[src/rtl/gpr_xfer_ctrl.sv]
// gpr_xfer_ctrl: command-driven initiator for the 8-entry register file.
// Accepts MOV / LDI / SWAP / RD commands one at a time and sequences the
// single-port read/write accesses, including the one-cycle registered read
// latency of the file, then reports completion with a one-cycle pulse.
//
// Handshake: a command is taken on a rising edge where cmd_valid && cmd_ready.
// cmd_ready is high only while the controller is IDLE; cmd_valid outside that
// window is ignored and nothing is queued. rsp_valid is a single-cycle pulse
// with no backpressure, one per completed command.
module gpr_xfer_ctrl #(
    parameter int DATA_W = 8,
    parameter int REG_AW = 3
) (
    input  logic              clk,
    input  logic              rst_n,
    input  logic              cmd_valid,
    output logic              cmd_ready,
    input  logic [1:0]        cmd_op,
    input  logic [REG_AW-1:0] cmd_src,
    input  logic [REG_AW-1:0] cmd_dst,
    input  logic [DATA_W-1:0] cmd_imm,
    output logic              rsp_valid,
    output logic [DATA_W-1:0] rsp_data,
    output logic              read_en,
    output logic              write_en,
    output logic [REG_AW-1:0] reg_num,
    output logic [DATA_W-1:0] writeToReg,
    input  logic [DATA_W-1:0] readFromReg,
    output logic [2:0]        dbg_state
);

    typedef enum logic [2:0] {
        IDLE  = 3'd0,
        RD_A  = 3'd1,
        CAP_A = 3'd2,
        RD_B  = 3'd3,
        CAP_B = 3'd4,
        WR_A  = 3'd5,
        WR_B  = 3'd6,
        DONE  = 3'd7
    } state_t;

    localparam logic [1:0] OP_MOV  = 2'b00;
    localparam logic [1:0] OP_LDI  = 2'b01;
    localparam logic [1:0] OP_SWAP = 2'b10;
    localparam logic [1:0] OP_RD   = 2'b11;

    state_t              state_q, state_d;
    logic [1:0]          op_q, op_d;
    logic [REG_AW-1:0]   src_q, src_d;
    logic [REG_AW-1:0]   dst_q, dst_d;
    logic [DATA_W-1:0]   tmp_a_q, tmp_a_d;
    logic [DATA_W-1:0]   tmp_b_q, tmp_b_d;
    logic                cmd_ready_q, cmd_ready_d;
    logic                rsp_valid_q, rsp_valid_d;
    logic [DATA_W-1:0]   rsp_data_q, rsp_data_d;
    logic                read_en_q, read_en_d;
    logic                write_en_q, write_en_d;
    logic [REG_AW-1:0]   reg_num_q, reg_num_d;
    logic [DATA_W-1:0]   wdata_q, wdata_d;

    // Next state, command latch, temp capture, and output decode from the next state
    always_comb begin
        state_d     = state_q;
        op_d        = op_q;
        src_d       = src_q;
        dst_d       = dst_q;
        tmp_a_d     = tmp_a_q;
        tmp_b_d     = tmp_b_q;

        case (state_q)
            IDLE: begin
                if (cmd_valid && cmd_ready_q) begin
                    op_d  = cmd_op;
                    src_d = cmd_src;
                    dst_d = cmd_dst;
                    if (cmd_op == OP_LDI) begin
                        // The immediate travels through tmpA so WR_A is op-agnostic
                        tmp_a_d = cmd_imm;
                        state_d = WR_A;
                    end else begin
                        state_d = RD_A;
                    end
                end
            end
            RD_A:  state_d = CAP_A;
            CAP_A: begin
                // Read data for the RD_A access is valid in this cycle
                tmp_a_d = readFromReg;
                case (op_q)
                    OP_RD:   state_d = DONE;
                    OP_SWAP: state_d = RD_B;
                    default: state_d = WR_A;
                endcase
            end
            RD_B:  state_d = CAP_B;
            CAP_B: begin
                tmp_b_d = readFromReg;
                state_d = WR_A;
            end
            WR_A:  state_d = (op_q == OP_SWAP) ? WR_B : DONE;
            WR_B:  state_d = DONE;
            DONE:  state_d = IDLE;
            default: state_d = IDLE;
        endcase

        // Outputs are registered, so decode them from the state being entered.
        // reg_num / writeToReg / rsp_data hold their values when not driven.
        cmd_ready_d = 1'b0;
        rsp_valid_d = 1'b0;
        read_en_d   = 1'b0;
        write_en_d  = 1'b0;
        reg_num_d   = reg_num_q;
        wdata_d     = wdata_q;
        rsp_data_d  = rsp_data_q;

        case (state_d)
            IDLE: cmd_ready_d = 1'b1;
            RD_A: begin
                read_en_d = 1'b1;
                reg_num_d = src_d;
            end
            RD_B: begin
                read_en_d = 1'b1;
                reg_num_d = dst_d;
            end
            WR_A: begin
                write_en_d = 1'b1;
                reg_num_d  = dst_d;
                wdata_d    = tmp_a_d;
            end
            WR_B: begin
                write_en_d = 1'b1;
                reg_num_d  = src_d;
                wdata_d    = tmp_b_d;
            end
            DONE: begin
                rsp_valid_d = 1'b1;
                rsp_data_d  = tmp_a_d;
            end
            default: ;
        endcase
    end

    // State, latched command, temps and registered outputs; async reset aborts any command
    always_ff @(posedge clk or negedge rst_n) begin
        if (!rst_n) begin
            state_q     <= IDLE;
            op_q        <= 2'b00;
            src_q       <= '0;
            dst_q       <= '0;
            tmp_a_q     <= '0;
            tmp_b_q     <= '0;
            cmd_ready_q <= 1'b1;
            rsp_valid_q <= 1'b0;
            rsp_data_q  <= '0;
            read_en_q   <= 1'b0;
            write_en_q  <= 1'b0;
            reg_num_q   <= '0;
            wdata_q     <= '0;
        end else begin
            state_q     <= state_d;
            op_q        <= op_d;
            src_q       <= src_d;
            dst_q       <= dst_d;
            tmp_a_q     <= tmp_a_d;
            tmp_b_q     <= tmp_b_d;
            cmd_ready_q <= cmd_ready_d;
            rsp_valid_q <= rsp_valid_d;
            rsp_data_q  <= rsp_data_d;
            read_en_q   <= read_en_d;
            write_en_q  <= write_en_d;
            reg_num_q   <= reg_num_d;
            wdata_q     <= wdata_d;
        end
    end

    assign cmd_ready  = cmd_ready_q;
    assign rsp_valid  = rsp_valid_q;
    assign rsp_data   = rsp_data_q;
    assign read_en    = read_en_q;
    assign write_en   = write_en_q;
    assign reg_num    = reg_num_q;
    assign writeToReg = wdata_q;
    assign dbg_state  = state_q;

endmodule

[config.mk]
export PLATFORM = asap7
export DESIGN_NAME = gpr_xfer_ctrl
export DESIGN_NICKNAME = d
export VERILOG_FILES = /design/src/rtl/gpr_xfer_ctrl.sv
export SDC_FILE = /design/constraint.sdc
export NUM_CORES = 1
export LEC_CHECK = 0
export BUFFER_PORTS_ARGS = -buffer_cell BUFx4_ASAP7_75t_R
export CELL_PAD_IN_SITES_DETAIL_PLACEMENT = 2
export CELL_PAD_IN_SITES_GLOBAL_PLACEMENT = 2
export CORE_MARGIN = 1.5
export CORE_UTILIZATION = 30
export CORNER = TC
export DETAILED_ROUTE_END_ITERATION = 7
export MAX_ROUTING_LAYER = M5
export PLACE_DENSITY_LB_ADDON = 0.2
export SLEW_MARGIN = 5
export SYNTH_ARGS = -nofsm -noshare
export SYNTH_HDL_FRONTEND = slang
export SYNTH_SLANG_ARGS = --single-unit
[constraint.sdc]
# times in ps, capacitances in fF
create_clock -name clk -period 370 [get_ports clk]
set_input_delay 37 -clock clk [delete_from_list [all_inputs] [get_ports clk]]
set_output_delay 37 -clock clk [all_outputs]
set_load 3 [all_outputs]
==> summary.txt, run 1 <==
Slew Viols, Final - 0
Area Growth Syn to Fin - 22.51%
Core Area - 129.8 sq um
Mapped Cells - 264
Critical path, cell by cell - BUFx3 > AND3x1 > OR5x1 > OA211x2 > AO221x1 > AO221x2
Crit path to - writeToReg[5]
Worst slew margin - 0.5412
Post-layout min period - 331.9 ps
Total Wirelength - 896 microns
TritonRoute pass-1 iters - 4
Post-synth top area share - 0.4806
Final nets - 384
M2 Wirelength - 414 microns
Die Span X - 14.47 microns
Post-DP HPWL - 706.9 microns
TritonCTS sink count - 50
CTS resizes - 0
Initial Utilization - 0.3038
DRT antenna net count - 0
Worst Slack Setup Final - 38.13 ps
RR Startpoint - dbg_state[0]
R2R depth - 6
WL/cell - 2.027 microns
Sequential standard cell area - 18.95 sq um
Cell area after synthesis - 39.44 sq um
Final GP Congestion - 0.5650
Share of layout cells above drive strength 1 - 0.3631
Slowest-stage cell, CP - DFFASRHQNx1
Setup TNS - 0 ps
R2R Setup Slk - 38 ps
Setup crit start - dbg_state[0]
Outcome - finished clean
Synth cell types - 34
Place WS - 46.18 ps
Final setup violation count - 0
Total Routing Usage GR - 0.06910
# port buffers - 52
Syn avg cell area - 0.1494 sq um
Worst path arrival time - 386 ps
I/O pin count - 53
Grt ovf - 0
Commonest non-fill, non-tap cell in the layout - BUFx4
Post-place instance area - 47.27 sq um
Root buffer cell - BUFx4
CTS Buf Count - 5
M3 wire length - 398 microns
Iteration-0 DRC Markers - 88
Die ar. - 209.2 sq um
Worst Setup End Kind - flop
Fin crit share - 0.8969
Worst-path maximum fanout - 10
WHS - 3.601 ps
Reg2reg end - writeToReg[5]
Clock insertion delay at the later pin of the skew report - 59 ps
Layout Utilization - 0.3722
Hold Violations, Final - 0
# H-tree levels - 2
Fillers - 782
Layout Skew - 4.299 ps
Max Freq - 3013 MHz
DR WL M4 - 48 microns
Largest cells by area after synthesis - DFFASRHQNx1 (48%), OA21x2 (6.7%), INVx1 (5.1%)
Sequential area share after synthesis - 0.4806
First-pass GRT wire length - 1.399 mm
Most frequent cells in the layout - BUFx4 (57), DFFASRHQNx1 (50), TIEHIx1 (50), INVx1 (46), OA21x2 (26)
Vias post-DR - 2745
Crit path largest cell delay - 93 ps
WP depth - 6
CP Class - flop to flop
CTS tree - built
Via/cell ratio - 6.210
Vias in the first global route - 2612
CP Data Required Time - 424 ps
Post-route cell area - 48.32 sq um
Bufs on Longest Clock Path - 2
Multi-input gate area - 15.45 sq um
Die Span Y - 14.47 microns
Worst-Margin Slew - 146.8 ps
Postcts setup bufs - 0
Area leader, netlist - DFFASRHQNx1
Hold_buf cts - 1
Lkg Pwr - 0.03173 uW
Cell family with most CP delay - compound AO/OA/AOI/OAI gates
Buf/Inv on CP - 1
Core Rows - 42
CTS clock-pin slew for the worst setup and hold paths - 29 ps
Maxcap violations - 0
Worst Setup Start Kind - flop
Largest net degree at the start of global routing - 51
VDD IR max - 0.003154 V
Hold crit path type - input pin to flop
Unrepaired setup endpoints after global routing - false
Residual DRC - 0
# diodes - 0
YS warnings - 1
Cell Pwr Density - 20020 mW/mm^2
#FFs+latches synth - 50
[cells in the mapped netlist (all sizes together)]
library cell and number:
AND2 7, AND3 11, AND4 11, AO21 2, AO22 1, AO221 17
AO31 1, AO32 1, AOI21 4, AOI221 2, BUF 22, DFFASRHQN 50
INV 52, NAND2 17, NOR2 1, OA21 26, OA211 11, OA31 1
OAI21 7, OR2 3, OR3 6, OR4 2, OR5 7, TIEHI 1
XNOR2 1
[how the worst min path moves through the flow]
stage | start | endpoint | slack [ps] | cells past startpoint
floorplan | rst_n | cmd_ready | 10 | 0
global placement | writeToReg[3] | writeToReg[3] | 63 | 1
detailed placement | writeToReg[3] | writeToReg[3] | 65 | 1
CTS | readFromReg[2] | tmp_b_q[2] | 2 | 2
global route | readFromReg[2] | tmp_b_q[2] | 0.5 | 2
finish | readFromReg[2] | tmp_b_q[2] | 4 | 2
[flip-flops by register name, indices dropped and copies added (netlist names)]
name / flops
write_en: 1
tmp_a_q: 8
cmd_ready: 1
op_q: 2
writeToReg: 8
dst_q: 3
reg_num: 3
read_en: 1
dbg_state: 3
rsp_valid: 1
src_q: 3
rsp_data: 8
tmp_b_q: 8
[worst register-to-register path, stage by stage (launching register included)]
cell	delay, ps
DFFASRHQNx1	93
BUFx3	43
AND3x1	22
OR5x1	51
OA211x2	39
AO221x1	40
AO221x2	38
[where the power goes]
group / total [uW] / internal, uW / switching [uW]
registers: 318 / 270 / 48.0
logic: 551 / 265 / 286
clock network: 98.6 / 46.2 / 52.3
total: 967 / 581 / 386
[stage by stage]
stage,power [uW],instances
5_1_grt,1009,442
2_1_floorplan,802.3,313
4_1_cts,976.0,442
6_report,967.4,442
3_3_place_gp,875.6,433
3_5_place_dp,878.9,433
[layout make-up]
| class | instances | share of cell area |
|---|---|---|
| Tap cell | 84 | 0.05069 |
| Inverter | 52 | 0.04949 |
| Clock buffer | 7 | 0.01841 |
| Sequential cell | 50 | 0.3923 |
| Tie cell | 50 | 0.04526 |
| Clock inverter | 1 | 0.001811 |
| Multi-Input combinational cell | 139 | 0.3199 |
| Timing Repair Buffer | 59 | 0.1222 |
[layer usage]
layer / share of wire / track usage / vias to the layer above
M1: - / - / 1041
M2: 0.46 / 0.1307 / 1552
M3: 0.44 / 0.09680 / 123
M4: 0.054 / 0.01427 / 29
M5: 0.038 / 0.01851 / 0
M6: 0 / - / 0
M7: 0 / - / -
[kinds of logic (layout without fill, tap and decap cells)]
| group | count (synthesis) | count (layout) | synth area share |
|---|---|---|---|
| AO/OA/AOI/OAI | 73 | 73 | 0.2299 |
| XOR/XNOR | 1 | 1 | 0.004436 |
| AND/OR/NAND/NOR | 65 | 65 | 0.1575 |
| buffers and inverters | 74 | 119 | 0.1264 |
| other | 1 | 50 | 0.001109 |
| flip-flops | 50 | 50 | 0.4806 |
No activity file was read; power rests on OpenSTA's default activity.
==> run 2, diff against run 1 <==
--- a/config.mk
+++ b/config.mk
@@ -5,13 +5,11 @@
 export SDC_FILE = /design/constraint.sdc
 export NUM_CORES = 1
 export LEC_CHECK = 0
-export BUFFER_PORTS_ARGS = -buffer_cell BUFx4_ASAP7_75t_R
-export CELL_PAD_IN_SITES_DETAIL_PLACEMENT = 2
-export CELL_PAD_IN_SITES_GLOBAL_PLACEMENT = 2
 export CORE_MARGIN = 1.5
 export CORE_UTILIZATION = 30
 export CORNER = TC
 export DETAILED_ROUTE_END_ITERATION = 7
+export DONT_BUFFER_PORTS = 1
 export MAX_ROUTING_LAYER = M5
 export PLACE_DENSITY_LB_ADDON = 0.2
 export SLEW_MARGIN = 5
==> summary.txt, run 2 (synthesized netlist as in run 1, its figures left out) <==
Area Growth Syn to Fin - 14.42% (was 22.51%)
Lkg Pwr - 0.02689 uW (was 0.03173 uW)
Final nets - 363 (was 384)
Worst slew margin - 0.3024 (was 0.5412)
CP Class - flop to flop (unchanged)
Place WS - 46.67 ps (was 46.18 ps)
Via/cell ratio - 6.274 (was 6.210)
Layout Skew - 4.445 ps (was 4.299 ps)
Clock insertion delay at the later pin of the skew report - 60 ps (was 59 ps)
Worst path arrival time - 385 ps (was 386 ps)
Total Wirelength - 883 microns (was 896 microns)
VDD IR max - 0.003562 V (was 0.003154 V)
Postcts setup bufs - 0 (unchanged)
Initial Utilization - 0.3038 (unchanged)
Final setup violation count - 0 (unchanged)
Final GP Congestion - 0.5613 (was 0.5650)
# port buffers - 0 (was 52)
CTS tree - built (unchanged)
Maxcap violations - 0 (unchanged)
TritonCTS sink count - 50 (unchanged)
Grt ovf - 0 (unchanged)
Worst-path maximum fanout - 16 (was 10)
CP Data Required Time - 424 ps (about the same)
Hold crit path type - input pin to flop (unchanged)
Hold_buf cts - 32 (was 1)
Largest net degree at the start of global routing - 51 (unchanged)
TritonRoute pass-1 iters - 4 (unchanged)
# diodes - 0 (unchanged)
Worst Setup Start Kind - flop (unchanged)
First-pass GRT wire length - 1.358 mm (was 1.399 mm)
Slew Viols, Final - 0 (unchanged)
Cell Pwr Density - 20490 mW/mm^2 (was 20020 mW/mm^2)
Final Total Pwr - 924.8 uW (was 967.4 uW)
WHS - 7.626 ps (was 3.601 ps)
Total Routing Usage GR - 0.06697 (was 0.06910)
Max Freq - 3022 MHz (was 3013 MHz)
# H-tree levels - 2 (unchanged)
M3 wire length - 401 microns (was 398 microns)
Core Area - 129.8 sq um (unchanged)
Core Rows - 42 (unchanged)
Post-DP HPWL - 654.8 microns (was 706.9 microns)
Bufs on Longest Clock Path - 2 (unchanged)
DR WL M4 - 58 microns (was 48 microns)
Residual DRC - 0 (unchanged)
Die ar. - 209.2 sq um (unchanged)
CTS clock-pin slew for the worst setup and hold paths - 30 ps (was 29 ps)
Unrepaired setup endpoints after global routing - false (unchanged)
Vias in the first global route - 2459 (was 2612)
Worst Slack Setup Final - 39.05 ps (was 38.13 ps)
Vias post-DR - 2635 (was 2745)
CTS Buf Count - 5 (unchanged)
Hold Violations, Final - 0 (unchanged)
Iteration-0 DRC Markers - 107 (was 88)
Share of layout cells above drive strength 1 - 0.3214 (was 0.3631)
Most frequent cells in the layout - DFFASRHQNx1 (50), TIEHIx1 (50), INVx1 (46), BUFx2 (32), OA21x2 (26) (was BUFx4 (57), DFFASRHQNx1 (50), TIEHIx1 (50), INVx1 (46), OA21x2 (26))
Worst Setup End Kind - flop (unchanged)
Root buffer cell - BUFx4 (unchanged)
Outcome - finished clean (unchanged)
Layout Utilization - 0.3476 (was 0.3722)
DRT antenna net count - 0 (unchanged)
Setup TNS - 0 ps (unchanged)
CTS resizes - 0 (unchanged)
Worst-Margin Slew - 223.2 ps (was 146.8 ps)
Fillers - 653 (was 782)
WL/cell - 2.102 microns (was 2.027 microns)
Die Span Y - 14.47 microns (unchanged)
Post-layout min period - 331.0 ps (was 331.9 ps)
Fin crit share - 0.8945 (was 0.8969)
I/O pin count - 53 (unchanged)
Die Span X - 14.47 microns (unchanged)
M2 Wirelength - 383 microns (was 414 microns)
==> run 2: power breakdown <==
group	internal [uW]	total, uW	leakage [uW]	switching [uW]
clock network	38.0	90.8	0.00106	52.8
registers	270	314	0.00926	44.2
logic	235	520	0.0166	285
total	543	925	0.0269	382
==> run 2: per-layer routing <==
metal,global-route usage,part of all wire,vias up
M3,0.09564,0.45,125
M4,0.01690,0.066,36
M1,-,-,998
M7,-,0,-
M2,0.1208,0.43,1476
M6,-,0,0
M5,0.01910,0.045,0
==> run 2: final timing paths <==
| path | start | to | slack, ps | cells after the start |
|---|---|---|---|---|
| worst max-delay path | dbg_state[1] | reg_num[1] | 39 | 5 |
| worst max register to register | dbg_state[1] | reg_num[1] | 39 | 5 |
| worst min register to register | writeToReg[3] | writeToReg[3] | 63 | 1 |
| worst min-delay path | readFromReg[0] | tmp_a_q[0] | 8 | 2 |
| min in group asynchronous | rst_n | dst_q[1] | 21 | 1 |
| max in group asynchronous | rst_n | cmd_ready | 263 | 1 |
==> run 2: worst max-delay path, cell delays in order (launching register included) <==
cell and delay [ps]:
DFFASRHQNx1 103, NAND2x1 47, OR4x1 76, NAND2x1 24
OA211x2 42, AO221x1 31
==> run 2: metrics by stage <==
stage,instance area (sq um),cells
6_report,45.13,420
5_1_grt,45.13,420
4_1_cts,45.13,420
3_5_place_dp,41.96,381
3_3_place_gp,41.96,381
2_1_floorplan,41.58,313
==> run 2: cell type report <==
type                            count  area (sq um)  area share
Multi-Input combinational cell    139         15.45      0.3425
Inverter                           52         2.391     0.05299
Sequential cell                    50         18.95      0.4200
Tap cell                           84         2.449     0.05428
Tie cell                           50         2.187     0.04847
Timing Repair Buffer               38         2.858     0.06333
Clock buffer                        6        0.7144     0.01583
Clock inverter                      1        0.1166    0.002585
==> run 3, diff against run 2 <==
--- a/config.mk
+++ b/config.mk
@@ -6,7 +6,7 @@
 export NUM_CORES = 1
 export LEC_CHECK = 0
 export CORE_MARGIN = 1.5
-export CORE_UTILIZATION = 30
+export CORE_UTILIZATION = 50
 export CORNER = TC
 export DETAILED_ROUTE_END_ITERATION = 7
 export DONT_BUFFER_PORTS = 1
==> summary.txt, run 3 (synthesized netlist as in run 1, its figures left out) <==
Hold Violations, Final - 0 (unchanged)
Worst Setup Start Kind - flop (unchanged)
Root buffer cell - BUFx2 (was BUFx4)
DRT antenna net count - 0 (unchanged)
# port buffers - 0 (unchanged)
Outcome - finished clean (unchanged)
CTS tree - built (unchanged)
CTS resizes - 0 (unchanged)
CP Class - flop to flop (unchanged)
Final nets - 364 (was 363)
Final Total Pwr - 913.6 uW (was 924.8 uW)
CP Data Required Time - 428 ps (was 424 ps)
Cell Pwr Density - 20510 mW/mm^2 (was 20490 mW/mm^2)
Slew Viols, Final - 0 (unchanged)
Max Freq - 3140 MHz (was 3022 MHz)
Post-layout min period - 318.4 ps (was 331.0 ps)
Die Span Y - 11.88 microns (was 14.47 microns)
Slowest-stage cell, CP - DFFASRHQNx1 (unchanged)
Largest net degree at the start of global routing - 51 (unchanged)
Critical path, cell by cell - BUFx3 > AND3x1 > OR5x1 > OA211x2 > AO221x1 > AO221x2 (was NAND2x1 > OR4x1 > NAND2x1 > OA211x2 > AO221x1)
Via/cell ratio - 6.736 (was 6.274)
Clock insertion delay at the later pin of the skew report - 60 ps (about the same)
Area Growth Syn to Fin - 12.94% (was 14.42%)
Total Routing Usage GR - 0.08930 (was 0.06697)
Hold crit path type - input pin to flop (unchanged)
Iteration-0 DRC Markers - 132 (was 107)
Final GP Congestion - 0.5447 (was 0.5613)
Crit path largest cell delay - 86 ps (was 103 ps)
VDD IR max - 0.004018 V (was 0.003562 V)
Setup TNS - 0 ps (unchanged)
Postcts setup bufs - 0 (unchanged)
# diodes - 0 (unchanged)
Total Wirelength - 790 microns (was 883 microns)
Worst path arrival time - 377 ps (was 385 ps)
Core Area - 76.52 sq um (was 129.8 sq um)
First-pass GRT wire length - 1.224 mm (was 1.358 mm)
Unrepaired setup endpoints after global routing - false (unchanged)
Vias post-DR - 2708 (was 2635)
I/O pin count - 53 (unchanged)
TritonCTS sink count - 50 (unchanged)
Lkg Pwr - 0.02678 uW (was 0.02689 uW)
Worst Setup End Kind - flop (unchanged)
Layout Utilization - 0.5821 (was 0.3476)
Worst-Margin Slew - 215.5 ps (was 223.2 ps)
Most frequent cells in the layout - DFFASRHQNx1 (50), TIEHIx1 (50), INVx1 (46), BUFx2 (38), OA21x2 (26) (was DFFASRHQNx1 (50), TIEHIx1 (50), INVx1 (46), BUFx2 (32), OA21x2 (26))
Bufs on Longest Clock Path - 2 (unchanged)
CTS Buf Count - 5 (unchanged)
DP Cell Count - 361 (was 381)
Residual DRC - 0 (unchanged)
Worst slew margin - 0.3267 (was 0.3024)
TritonRoute pass-1 iters - 4 (unchanged)
Core Rows - 32 (was 42)
Die ar. - 141.2 sq um (was 209.2 sq um)
Initial Utilization - 0.5154 (was 0.3038)
WL/cell - 1.965 microns (was 2.102 microns)
Layout Skew - 8.176 ps (was 4.445 ps)
# H-tree levels - 2 (unchanged)
Worst-path maximum fanout - 13 (was 16)
Maxcap violations - 0 (unchanged)
Final non-filler cell total - 402 (was 420)
Vias in the first global route - 2373 (was 2459)
Die Span X - 11.88 microns (was 14.47 microns)
Post-DP HPWL - 588.9 microns (was 654.8 microns)
Share of layout cells above drive strength 1 - 0.3254 (was 0.3214)
Final setup violation count - 0 (unchanged)
Grt ovf - 0 (unchanged)
CTS clock-pin slew for the worst setup and hold paths - 51 ps (was 30 ps)
Fin crit share - 0.8607 (was 0.8945)
run 3: cell count changes in the layout (fill, tap and decap cells not counted), sizes merged:
cell  delta
BUF      +1
INV      +1
run 3: what timing repair did:
action,CTS,global route
endpoints found under the hold margin,75,1
setup endpoints to repair,0,0
hold buffers,32,1
run 3: path summary, 6_finish.rpt:
kind                                start       endpoint  slack, ps  depth (start not counted)
max in group asynchronous           rst_n      cmd_ready        277                          1
min in group asynchronous           rst_n        op_q[1]         12                          1
setup / recovery             dbg_state[2]  writeToReg[5]         52                          6
hold reg to reg             writeToReg[3]  writeToReg[3]         60                          1
hold / removal             readFromReg[4]     tmp_a_q[4]          4                          2
setup reg to reg             dbg_state[2]  writeToReg[5]         52                          6
run 3: metal layers:
layer,routed length (microns),vias to the layer above,GRT usage,part of all wire
M2,319,1523,0.1722,0.40
M1,-,1001,-,-
M5,27,0,0.01689,0.034
M7,0,-,-,0
M4,87,27,0.02532,0.11
M6,0,0,-,0
M3,355,157,0.1233,0.45
run 3: area by class of cell:
type | count | area, sq um
Multi-Input combinational cell | 139 | 15.45
Clock buffer | 6 | 0.5686
Tie cell | 50 | 2.187
Tap cell | 64 | 1.866
Sequential cell | 50 | 18.95
Timing Repair Buffer | 39 | 2.931
Fill cell | 420 | 31.97
Clock inverter | 2 | 0.1895
Inverter | 52 | 2.391
run 3: critical path: cells and delay by family, from the launching register on:
kind | cells | cell delay [ps]
compound gates | 3 | 115
simple gates | 2 | 72
buf+inv | 1 | 42
flops | 1 | 86
run 3: per-stage QoR:
step | hold slack [ps] | instance area [sq um] | worst slack [ps]
2_1_floorplan | 10.33 | 41.58 | 95.34
3_3_place_gp | 16.97 | 41.38 | 59.24
6_report | 3.762 | 44.54 | 51.56
3_5_place_dp | 17.04 | 41.38 | 60.10
5_1_grt | 2.529 | 44.54 | 45.67
4_1_cts | 1.795 | 44.47 | 52.87
run 3: report_power, final:
| group | leakage [uW] | internal (uW) | switching, uW | total [uW] |
|---|---|---|---|---|
| clock | 0.000878 | 28.4 | 54.3 | 82.8 |
| sequential | 0.00926 | 269 | 42.5 | 311 |
| combinational | 0.0166 | 235 | 284 | 519 |
| total | 0.0268 | 532 | 381 | 914 |
